### src/rtl/trap_ctrl_mc.sv
// rtl/trap_ctrl_mc.sv - multi-channel machine-mode trap controller with per-line level/edge irqs
// Optional debug ports and freeze behaviour enabled by TRAP_CTRL_DBG_EN.
module trap_ctrl_mc #(
  parameter int                 NUM_IRQ        = 4,
  parameter int                 SYNC_STAGES    = 2,
  parameter logic [NUM_IRQ-1:0] IRQ_EDGE_MASK  = '0,
  parameter int                 IRQ_CAUSE_BASE = 16,
  parameter int                 ADDR_WIDTH     = 32,
  parameter int                 DATA_WIDTH     = 32
) (
  input  logic                  cpu_clk,
  input  logic                  cpu_rstn,
  input  logic [NUM_IRQ-1:0]    irq_in,
  input  logic [NUM_IRQ-1:0]    irq_en,
  input  logic [NUM_IRQ-1:0]    irq_clr,
  input  logic                  timer_int,
  input  logic                  mtie,
  input  logic                  mstatus_mie,
  input  logic                  mret,
  input  logic                  pc_misaligned,
  input  logic                  load_x0,
  input  logic                  csr_illegal_access,
  input  logic                  instr_illegal,
  input  logic                  ecall,
  input  logic [ADDR_WIDTH-1:0] pc,
  input  logic [ADDR_WIDTH-1:0] fault_pc,
  input  logic [31:0]           illegal_instr,
  input  logic                  valid_mcsr_wr,
  input  logic                  mcsr_set,
  input  logic                  mcsr_clr,
  input  logic                  mepc_sel,
  input  logic                  mcause_sel,
  input  logic                  mtval_sel,
  input  logic [DATA_WIDTH-1:0] write_data,
  input  logic [1:0]            mtvec_mode,
  input  logic [ADDR_WIDTH-1:0] mtvec_base,
`ifdef TRAP_CTRL_DBG_EN
  input  logic                  dbg_mode,
  input  logic                  dbg_wr,
  input  logic [DATA_WIDTH-1:0] dbg_write_data,
`endif
  output logic [NUM_IRQ-1:0]    irq_pending,
  output logic                  mtip,
  output logic                  exception_met,
  output logic                  valid_interrupt,
  output logic                  trap,
  output logic                  in_trap,
  output logic [ADDR_WIDTH-1:0] vector_addr,
  output logic [ADDR_WIDTH-1:0] mepc,
  output logic [DATA_WIDTH-1:0] mcause,
  output logic [DATA_WIDTH-1:0] mtval
);

  typedef enum logic {S_IDLE, S_TRAP} state_t;

  state_t                  state_q, state_d;
  logic [SYNC_STAGES-1:0]  sync_q [NUM_IRQ];
  logic [NUM_IRQ-1:0]      irq_sync, irq_sync_d, line_valid, take_line;
  logic                    timer_valid, ecall_win;
  logic [DATA_WIDTH-1:0]   int_code, win_cause, mtval_hw;
  logic [ADDR_WIDTH-1:0]   mepc_hw;
  logic                    dbg_mode_i, dbg_wr_i;
  logic [DATA_WIDTH-1:0]   dbg_write_data_i;

`ifdef TRAP_CTRL_DBG_EN
  assign dbg_mode_i       = dbg_mode;
  assign dbg_wr_i         = dbg_wr;
  assign dbg_write_data_i = dbg_write_data;
`else
  assign dbg_mode_i       = 1'b0;
  assign dbg_wr_i         = 1'b0;
  assign dbg_write_data_i = '0;
`endif

  function automatic logic [DATA_WIDTH-1:0] csr_upd(input logic [DATA_WIDTH-1:0] cur,
                                                    input logic [DATA_WIDTH-1:0] wd,
                                                    input logic set, input logic clr);
    if (set)      return cur | wd;
    else if (clr) return cur & ~wd;
    else          return wd;
  endfunction

  always_comb begin
    for (int i = 0; i < NUM_IRQ; i++) irq_sync[i] = sync_q[i][SYNC_STAGES-1];
  end

  // Edge lines need the previous synced level; pending is the mip view.
  always_ff @(posedge cpu_clk or negedge cpu_rstn) begin
    if (!cpu_rstn) begin
      for (int i = 0; i < NUM_IRQ; i++) sync_q[i] <= '0;
      irq_sync_d  <= '0;
      irq_pending <= '0;
      mtip        <= 1'b0;
    end else begin
      for (int i = 0; i < NUM_IRQ; i++) begin
        sync_q[i] <= {sync_q[i][SYNC_STAGES-2:0], irq_in[i]};
        if (IRQ_EDGE_MASK[i]) begin
          if (irq_sync[i] && !irq_sync_d[i]) irq_pending[i] <= 1'b1;
          else if (irq_clr[i] || take_line[i]) irq_pending[i] <= 1'b0;
        end else begin
          irq_pending[i] <= irq_sync[i];
        end
      end
      irq_sync_d <= irq_sync;
      mtip       <= timer_int;
    end
  end

  always_comb begin
    exception_met   = pc_misaligned | load_x0 | csr_illegal_access | instr_illegal | ecall;
    line_valid      = irq_pending & irq_en & {NUM_IRQ{mstatus_mie & ~in_trap}};
    timer_valid     = mtip & mtie & mstatus_mie & ~in_trap;
    valid_interrupt = timer_valid | (|line_valid);
    trap            = ~dbg_mode_i & (exception_met | valid_interrupt);
    take_line       = '0;
    int_code        = '0;
    // Descending scan so the lowest-numbered valid line is the one left standing.
    for (int i = NUM_IRQ - 1; i >= 0; i--) begin
      if (line_valid[i]) begin
        int_code     = DATA_WIDTH'(IRQ_CAUSE_BASE + i);
        take_line    = '0;
        take_line[i] = 1'b1;
      end
    end
    if (timer_valid) begin
      int_code  = DATA_WIDTH'(7);
      take_line = '0;
    end
    if (exception_met || !trap) take_line = '0;

    ecall_win = 1'b0;
    mtval_hw  = '0;
    if (pc_misaligned) begin
      win_cause = DATA_WIDTH'(0);
      mtval_hw  = DATA_WIDTH'(fault_pc);
    end else if (load_x0) begin
      win_cause = DATA_WIDTH'(5);
    end else if (csr_illegal_access || instr_illegal) begin
      win_cause = DATA_WIDTH'(2);
      mtval_hw  = DATA_WIDTH'(illegal_instr);
    end else if (ecall) begin
      win_cause = DATA_WIDTH'(11);
      ecall_win = 1'b1;
    end else begin
      win_cause = {1'b1, int_code[DATA_WIDTH-2:0]};
    end
    mepc_hw = ecall_win ? pc - ADDR_WIDTH'(4) : pc;

    if (mtvec_mode == 2'b01 && !exception_met && valid_interrupt)
      vector_addr = mtvec_base + (ADDR_WIDTH'(int_code) << 2);
    else
      vector_addr = mtvec_base;
  end

  always_comb begin
    state_d = state_q;
    if (!dbg_mode_i) begin
      if (trap)                          state_d = S_TRAP;
      else if (mret && state_q == S_TRAP) state_d = S_IDLE;
    end
  end

  always_ff @(posedge cpu_clk or negedge cpu_rstn) begin
    if (!cpu_rstn) state_q <= S_IDLE;
    else           state_q <= state_d;
  end

  assign in_trap = (state_q == S_TRAP);

  // Debug write, then software write, then hardware capture, per register.
  always_ff @(posedge cpu_clk or negedge cpu_rstn) begin
    if (!cpu_rstn) begin
      mepc   <= '0;
      mcause <= '1;
      mtval  <= '0;
    end else begin
      if (dbg_wr_i && mepc_sel)
        mepc <= ADDR_WIDTH'(dbg_write_data_i);
      else if (valid_mcsr_wr && mepc_sel)
        mepc <= ADDR_WIDTH'(csr_upd(DATA_WIDTH'(mepc), write_data, mcsr_set, mcsr_clr));
      else if (trap)
        mepc <= mepc_hw;

      if (dbg_wr_i && mcause_sel)
        mcause <= dbg_write_data_i;
      else if (valid_mcsr_wr && mcause_sel)
        mcause <= csr_upd(mcause, write_data, mcsr_set, mcsr_clr);
      else if (trap)
        mcause <= win_cause;

      if (dbg_wr_i && mtval_sel)
        mtval <= dbg_write_data_i;
      else if (valid_mcsr_wr && mtval_sel)
        mtval <= csr_upd(mtval, write_data, mcsr_set, mcsr_clr);
      else if (trap && exception_met)
        mtval <= mtval_hw;
    end
  end

endmodule

### config.mk
export PLATFORM = asap7
export DESIGN_NAME = trap_ctrl_mc
export DESIGN_NICKNAME = d
export VERILOG_FILES = /design/src/rtl/trap_ctrl_mc.sv
export SDC_FILE = /design/constraint.sdc
export NUM_CORES = 1
export LEC_CHECK = 0
export BUFFER_PORTS_ARGS = -buffer_cell BUFx2_ASAP7_75t_R
export CAP_MARGIN = 10
export CORE_ASPECT_RATIO = 1.4
export CORE_MARGIN = 1
export CORE_UTILIZATION = 52
export CORNER = BC
export CTS_CLUSTER_DIAMETER = 30
export CTS_CLUSTER_SIZE = 24
export DETAILED_ROUTE_END_ITERATION = 8
export PLACE_DENSITY = 0.83
export SYNTH_ARGS = -nofsm -noshare
export SYNTH_HDL_FRONTEND = slang
export SYNTH_SLANG_ARGS = --single-unit
### constraint.sdc
# times in ps, capacitances in fF
create_clock -name cpu_clk -period 520 [get_ports cpu_clk]
set_input_delay 104 -clock cpu_clk [delete_from_list [all_inputs] [get_ports cpu_clk]]
set_output_delay 104 -clock cpu_clk [all_outputs]
set_load 2 [all_outputs]
==> summary.txt, run 1 <==
Clocking
  – Max clock buf depth: 2
  – CTS root buffer: BUFx4
  – CTS Hold Bufs: 0
  – CTS tree: done
  – Worst skew pair latency: between 50 and 60 ps
  – # resized after CTS: 0
  – Clock slew at reported path FFs: approximately 25 ps
  – CTS sink count: 110
  – Postcts setup bufs: 0
  – H-tree Lvls: 3
  – CTS buffer count: 9

Logic synthesis
  – #FFs+latches synth: 110
  – Top_reg_cell synth: DFFASRHQNx1
  – Post-Synthesis Cells: 861
  – Mapped Area: 116 um2
  – Post-synth top cells: INVx1, DFFASRHQNx1, AO21x1, OA21x2, XOR2x2
  – YS warnings: 1
  – Fraction of registers with async set/reset: 1.00
  – Synth top area cells: DFFASRHQNx1, XOR2x2, OA21x2
  – Synthesized area per cell: around 0.14 um2
  – Synth unique cells: 34
  – Synth top area share: 0.359
  – Post-synthesis sequential area ratio: 0.359
  – Largest area contributor in the netlist: DFFASRHQNx1
  – Top-count cell post-synth: INVx1

Floorplan
  – Std-Cell Rows: between 60 and 70
  – Die H: 19.7 um
  – Ports: 328
  – Die ar.: 288 um2
  – Core area: 221 um2
  – Die W: about 15 um
  – Starting Density: 0.527

Route
  – DR vias: 10.3k
  – Final WL: 3340 um
  – Vias per cell: 7.40
  – M2 WL: 1030 um
  – Final ANT Viol Nets: 0
  – Initial drt markers: 260
  – M3 WL post-DR: 1600 um
  – Wirelength per Cell: 2.40 um
  – DRC viols: 0
  – Drt pass-1 iters: 4
  – Routed wl M4: 498 um

Critical path
  – Critical Path Max Stage Delay: between 40 and 50 ps
  – Buf+Inv Stages, Crit Path: 2
  – Crit-path leading delay family: simple AND/OR/NAND/NOR gates
  – CP max stage cell: AND4x1
  – Critical R2R Launch: in_trap
  – Worst Path Max Fanout: 11
  – WP data required: 416 ps
  – Critical path endpoint category: output pin
  – Type of origin of the critical path: primary input
  – Worst reg2reg path depth: 9
  – Worst EP arrival: 389 ps
  – R2r endpoint: mepc[17]
  – CP Class: primary input to output pin
  – Reg2reg setup slack: 213 ps
  – CP cell instances: BUFx2 -> AO22x1 -> AND3x1 -> NOR2x1 -> FAx1 -> MAJx2 -> AND2x2 -> MAJx2 -> AND4x1 -> AND4x1 -> XOR2x2 -> BUFx2

Power and ir drop
  – Psw: between 200 and 300 uW
  – Clock share of power: 0.246
  – Switching part of the total power: 0.358
  – PwrDens: just over 5000 nW/um2
  – Leakage: about 0.079 uW
  – Flop pwr share: 0.375
  – Design internal power: 487 uW
  – Comb pwr share: 0.379
  – Power Total: ~760 uW
  – Worst vdd ir: 1840 uV

STA
  – Setup-failing EPs final: 0
  – Hold WS: 28.9 ps
  – Relative slew slack: 0.371
  – Slew Limit Fails: 0
  – Final Hold Fails: 0
  – Max Clock Freq: 2030 MHz
  – Period utilisation layout: 0.947
  – Post-layout min period: 493 ps
  – Worst-margin pin slew: 201 ps
  – Clock skew: 3.88 ps
  – RSZ-0062 raised after global routing: false
  – Sum Neg Setup Slack: 0 ps

Finish
  – Fin util: 0.668
  – Inserted Diodes: 0
  – Nets: between 1k and 1.5k
  – Fin area: 148 um2
  – Filler instances: 1,262
  – Layout area overhead: 26.9%
  – Share of cells above drive strength 1: 0.510

Global routing
  – Vias in the first global route: about 9.4k
  – Largest net degree at the start of global routing: 76
  – Total track usage: 0.138
  – Grt ovf: 0
  – First-pass GRT wire length: about 5000 um

Worst hold path
  – Hold Crit Start: irq_sync[0]
  – Hold depth: 1
  – HP Class: register to register
  – Worst hold endpoint: irq_pending[0]

Placement
  – DP Area: about 140 um2
  – RePlAce Congestion: about 0.66
  – # port buffers: 319
  – Hpwl dp: between 2000 and 2500 um

Flow run
  – Max Cap Viol: 0

Outcome
  – Status: completed
power by group through the flow:
stage / clock network (uW) / logic, uW / registers [uW]
after floorplan: 0 / 180 / 291
after global placement: 0 / 283 / 292
after detailed placement: 0 / 285 / 292
after CTS: 186 / 286 / 284
after global routing: 194 / 299 / 285
final: 187 / 288 / 284
worst max path at each step:
stage | endpoint | depth (start not counted) | slack, ps | start
2_1_floorplan | vector_addr[30] | 12 | 52 | mstatus_mie
3_3_place_gp | vector_addr[30] | 12 | 33 | mstatus_mie
5_1_grt | vector_addr[30] | 12 | 20 | mstatus_mie
3_5_place_dp | vector_addr[30] | 12 | 29 | mstatus_mie
4_1_cts | vector_addr[30] | 12 | 29 | mstatus_mie
6_report | vector_addr[30] | 12 | 27 | irq_en[2]
kinds of logic after synthesis:
family,synth area share
AOI/OAI and AO/OA,0.279
xor gates and xnor gates,0.119
adders and majority gates,0.00627
buffers and inverters,0.0816
DFF,0.359
other,0.000376
and+or+nand+nor,0.155
layout make-up:
cell class	instances	area [um2]	area share
well taps	130	3.79	0.0257
clock inverters	6	1.24	0.00840
tie cells	110	4.81	0.0326
multi-input cells	570	65.0	0.441
clock buffers	10	1.15	0.00781
inverters	126	5.51	0.0374
flip-flops and latches	110	41.7	0.283
repair buffers	328	24.3	0.165
cells in the final DEF (no fill, tap or decap), drive strengths merged, types with 22 or more instances in the layout:
cell type  count
BUF          338
AND2          30
OR3           22
XNOR2         26
TIEHI        110
AO22          32
DFFASRHQN    110
OA21          81
AO21          82
AND4          22
XOR2          60
OR2           38
NAND2         22
AND3          26
INV          129
OA222         32
state kept, by name, indices dropped and copies added, names as in the netlist:
register	cells
in_trap	1
irq_pending	4
irq_sync	4
mcause	32
mepc	32
mtip	1
mtval	32
sync_q	4
layer usage:
layer	vias to the layer above	track usage	part of all wire
M7	-	0	0
M6	0	0	0
M5	2	0.0541	0.063
M1	3695	-	-
M2	5429	0.289	0.31
M3	967	0.281	0.48
M4	191	0.0501	0.15
stage by stage:
step	std cells	setup slack (ps)
2_1_floorplan	970	52.3
3_3_place_gp	1373	32.6
3_5_place_dp	1373	29.0
4_1_cts	1389	29.1
5_1_grt	1390	19.8
6_report	1390	27.3
Power figures use the tool's default switching activity.
==> inputs of run 2 (changes only) <==
--- a/config.mk
+++ b/config.mk
@@ -9,12 +9,12 @@
 export CAP_MARGIN = 10
 export CORE_ASPECT_RATIO = 1.4
 export CORE_MARGIN = 1
-export CORE_UTILIZATION = 52
+export CORE_UTILIZATION = 33
 export CORNER = BC
 export CTS_CLUSTER_DIAMETER = 30
 export CTS_CLUSTER_SIZE = 24
 export DETAILED_ROUTE_END_ITERATION = 8
-export PLACE_DENSITY = 0.83
+export PLACE_DENSITY = 0.58
 export SYNTH_ARGS = -nofsm -noshare
 export SYNTH_HDL_FRONTEND = slang
 export SYNTH_SLANG_ARGS = --single-unit
==> constraint.sdc (replaced) <==
# times in ps, capacitances in fF
create_clock -name cpu_clk -period 520 [get_ports cpu_clk]
set_input_delay 26 -clock cpu_clk [delete_from_list [all_inputs] [get_ports cpu_clk]]
set_output_delay 26 -clock cpu_clk [all_outputs]
set_load 2 [all_outputs]
==> summary.txt, run 2 (synthesized netlist as in run 1, its figures left out) <==
STA
  – Sum Neg Setup Slack: 0 ps
  – Relative slew slack: 0.349
  – Slew Limit Fails: 0
  – RSZ-0062 raised after global routing: false
  – Clock skew: 2.71 ps
  – Final Hold Fails: 0
  – Max Clock Freq: 2420 MHz
  – Setup-failing EPs final: 0
  – Period utilisation layout: 0.794
  – Post-layout min period: 413 ps
  – Worst-margin pin slew: approximately 210 ps

Worst hold path
  – HP Class: primary input to register

Finish
  – Nets: 1,462
  – Biggest regs: mcause: 32 flops, mepc: 32 flops, mtval: 32 flops
  – Layout area overhead: 29.0%
  – Fin util: 0.433
  – Share of cells above drive strength 1: 0.515
  – Inserted Diodes: 0
  – Most frequent cells in the layout: BUFx2, INVx1, DFFASRHQNx1, TIEHIx1, AO21x1
  – Commonest non-fill, non-tap cell in the layout: BUFx2
  – Filler instances: 1,864

Floorplan
  – Ports: between 300 and 400
  – Std-Cell Rows: 81
  – Starting Density: 0.336
  – Die ar.: 432 um2
  – Die W: 17.9 um
  – Die H: roughly 24 um
  – Core area: ~350 um2

Clocking
  – Clock slew at reported path FFs: 17 ps
  – Max clock buf depth: 2
  – Worst skew pair latency: 44 ps
  – CTS tree: done
  – Postcts setup bufs: 0
  – CTS buffer count: 9
  – CTS sink count: 110
  – CTS root buffer: BUFx8
  – H-tree Lvls: 3

Route
  – DRC viols: 0
  – Final ANT Viol Nets: 0
  – Final WL: 3820 um
  – DR vias: 10.3k
  – Vias per cell: approximately 7.2
  – Wirelength per Cell: about 2.7 um
  – Initial drt markers: roughly 180
  – Drt pass-1 iters: 4

Critical path
  – Critical path endpoint category: output pin
  – Worst EP arrival: 387 ps
  – Type of origin of the critical path: register
  – Worst Path Max Fanout: 11
  – WP data required: between 400 and 500 ps
  – CP Class: register to output pin

Placement
  – # port buffers: 319
  – Hpwl dp: around 2800 um
  – RePlAce Congestion: 0.563

Power and ir drop
  – PwrDens: 5440 nW/um2
  – Worst vdd ir: 2050 uV
  – Leakage: 0.0802 uW

Global routing
  – Grt ovf: 0
  – Total track usage: 0.104
  – Largest net degree at the start of global routing: between 50 and 60
  – Vias in the first global route: 9,396
  – First-pass GRT wire length: 5520 um

Outcome
  – Status: completed

Flow run
  – Max Cap Viol: 0
-- run 2: final timing paths --
kind | start | endpoint | slack (ps) | cells past startpoint
max | in_trap | vector_addr[20] | 107 | 11
min | illegal_instr[19] | mtval[19] | 3 | 3
min in group asynchronous | cpu_rstn | mtval[21] | 13 | 3
min reg2reg | irq_sync[2] | irq_pending[2] | 29 | 1
max in group asynchronous | cpu_rstn | mcause[12] | 360 | 5
max reg2reg | in_trap | mepc[14] | 206 | 8
-- run 2: what timing repair did --
action | CTS | global route
resized for setup | 0 | 0
hold buffers | 18 | 1
hold endpoints to repair | 31 | 1
-- run 2: area by class of cell --
class                   count  area (um2)  share of cell area
multi-input cells         570        65.0               0.434
flip-flops and latches    110        41.7               0.278
repair buffers            343        25.4               0.169
inverters                 126        5.51              0.0367
tie cells                 110        4.81              0.0321
well taps                 162        4.72              0.0315
clock buffers              12        2.16              0.0144
clock inverters             4       0.642             0.00428
-- run 2: where the power goes --
part	total, uW	switching, uW	leakage (uW)	internal [uW]
clock network	238	123	0.00225	115
registers	285	9.13	0.0126	276
logic	293	143	0.0654	150
total	816	275	0.0802	541
-- run 2: routing by layer --
metal | wire length, um | global-route usage | part of all wire
M2 | 1330 | 0.216 | 0.35
M3 | 1810 | 0.208 | 0.47
M4 | 406 | 0.0370 | 0.11
M5 | 269 | 0.0482 | 0.070
M6 | 0 | 0 | 0
M7 | 0 | 0 | 0
-- run 2: worst max-delay path, stage by stage, from the launching register on --
cell and delay [ps]:
DFFASRHQNx1 46, AND2x2 22, AND3x1 39, NOR2x1 22, FAx1 29, MAJx2 26
AND2x2 17, MAJx2 19, AND4x1 49, AND4x1 30, XOR2x2 26, BUFx2 15
-- run 2: metrics by stage --
stage	hold WS [ps]	instances	area [um2]	setup slack (ps)	power [uW]
after floorplan	0.208	970	121	189	471
after CTS	0.195	1436	150	105	821
after global routing	0.116	1437	150	92.5	842
after global placement	27.1	1401	145	158	580
after detailed placement	27.1	1402	146	156	581
final	3.26	1437	150	107	816
==> inputs of run 3 (changes only) <==
==> constraint.sdc (replaced) <==
# times in ps, capacitances in fF
create_clock -name cpu_clk -period 410 [get_ports cpu_clk]
set_input_delay 20.5 -clock cpu_clk [delete_from_list [all_inputs] [get_ports cpu_clk]]
set_output_delay 20.5 -clock cpu_clk [all_outputs]
set_load 2 [all_outputs]
==> summary.txt, run 3 (synthesized netlist as in run 1, its figures left out) <==
Floorplan
  – Die W: 17.9 um
  – Std-Cell Rows: 81
  – Die ar.: 432 um2
  – Die H: around 24 um
  – Ports: 328
  – Core area: 346 um2
  – Starting Density: 0.336

Clocking
  – CTS root buffer: BUFx8
  – CTS sink count: 110
  – CTS buffer count: 9
  – H-tree Lvls: 3
  – CTS tree: done
  – Max clock buf depth: 2
  – Clock slew at reported path FFs: 17 ps
  – Postcts setup bufs: 0
  – Worst skew pair latency: 44 ps

Route
  – Routed wl M4: 381 um
  – Drt pass-1 iters: 4
  – DRC viols: 0
  – Final WL: 3880 um
  – Wirelength per Cell: 2.65 um
  – Initial drt markers: 213
  – Vias per cell: around 7
  – M2 WL: around 1400 um
  – DR vias: between 10k and 15k
  – M3 WL post-DR: around 1900 um
  – Final ANT Viol Nets: 0

STA
  – Max Clock Freq: 2590 MHz
  – Slew Limit Fails: 0
  – Post-layout min period: 385 ps
  – Hold WS: 3.69 ps
  – RSZ-0062 raised after global routing: false
  – Relative slew slack: 0.440
  – Clock skew: 3.00 ps
  – Setup-failing EPs final: 0
  – Period utilisation layout: 0.940
  – Worst-margin pin slew: 179 ps
  – Final Hold Fails: 0
  – Sum Neg Setup Slack: 0 ps

Power and ir drop
  – Worst vdd ir: ~2400 uV
  – Leakage: 0.0814 uW
  – PwrDens: 6680 nW/um2

Worst hold path
  – Hold Crit Start: illegal_instr[12]
  – HP Class: primary input to register

Critical path
  – Worst Path Max Fanout: 11
  – Type of origin of the critical path: register
  – CP startpoint: in_trap
  – Critical R2R Launch: in_trap
  – Worst EP arrival: 365 ps
  – WP data required: 390 ps
  – CP Class: register to output pin
  – Reg2reg setup slack: between 100 and 150 ps
  – Critical path endpoint category: output pin

Global routing
  – Largest net degree at the start of global routing: a little under 60
  – First-pass GRT wire length: 5700 um
  – Vias in the first global route: 9,747
  – Total track usage: 0.107
  – Grt ovf: 0

Finish
  – Share of cells above drive strength 1: 0.527
  – Nets: 1,488
  – Biggest regs: mcause: 32 flops, mepc: 32 flops, mtval: 32 flops
  – Most frequent cells in the layout: BUFx2, INVx1, DFFASRHQNx1, TIEHIx1, AO21x1
  – Filler instances: around 1.9k
  – Layout area overhead: 30.1%
  – Inserted Diodes: 0
  – Commonest non-fill, non-tap cell in the layout: BUFx2
  – Fin area: 151 um2

Placement
  – DP Area: between 100 and 150 um2
  – RePlAce Congestion: 0.569
  – # port buffers: between 300 and 400
  – Hpwl dp: approximately 3000 um

Outcome
  – Status: completed

Flow run
  – Max Cap Viol: 0
==> run 3: worst paths after layout <==
path / cells after the start / endpoint
setup / recovery: 11 / vector_addr[20]
setup reg to reg: 8 / mepc[17]
max in group asynchronous: 3 / mcause[31]
min in group asynchronous: 2 / mtval[18]
hold reg to reg: 1 / irq_sync[3]
hold / removal: 3 / mtval[12]
==> run 3: timing repair <==
| item | CTS | global route |
|---|---|---|
| hold buffers | 37 | 2 |
| endpoints found under the hold margin | 20 | 2 |
| setup endpoints to repair | 0 | 8 |
| resized for setup | 0 | 2 |
==> run 3: area by class of cell <==
type | instances | area (um2) | area share
Multi-Input combinational cell | 570 | 65.1 | 0.430
Sequential cell | 110 | 41.7 | 0.276
Timing Repair Buffer | 369 | 27.3 | 0.180
Inverter | 126 | 5.51 | 0.0364
Tie cell | 110 | 4.81 | 0.0318
Tap cell | 162 | 4.72 | 0.0312
Clock buffer | 12 | 1.90 | 0.0125
Clock inverter | 4 | 0.365 | 0.00241
==> run 3: per-layer routing <==
layer  global-route usage  part of all wire  up-vias
M1                      -                 -     3777
M2                  0.222              0.36     5669
M3                  0.218              0.48      655
M4                 0.0366             0.098      180
M5                 0.0454             0.065        0
M6                      0                 0        0
M7                      0                 0        -
==> run 3: report_power, final <==
group / leakage, uW / switching [uW] / total (uW) / internal, uW
clock: 0.00189 / 150 / 274 / 123
sequential: 0.0126 / 11.6 / 362 / 350
combinational: 0.0669 / 182 / 375 / 193
total: 0.0814 / 344 / 1010 / 666
==> run 3: through the flow <==
step / util / total power (uW) / std cells / setup WS, ps
floorplan: - / 597 / 970 / 84.5
global placement: 0.422 / 736 / 1408 / 55.8
detailed placement: 0.422 / 737 / 1408 / 51.4
CTS: 0.437 / 1020 / 1461 / 0.290
global route: 0.437 / 1050 / 1463 / 9.69
finish: 0.437 / 1010 / 1463 / 24.5
==> run 3: critical path, stage by stage (launching register included) <==
cell         delay (ps)
DFFASRHQNx1          46
AND2x2               22
AND3x2               33
NOR2x1               18
FAx1                 28
MAJx2                26
AND2x2               17
MAJx2                18
AND4x2               41
AND4x1               28
XOR2x2               25
BUFx2                14
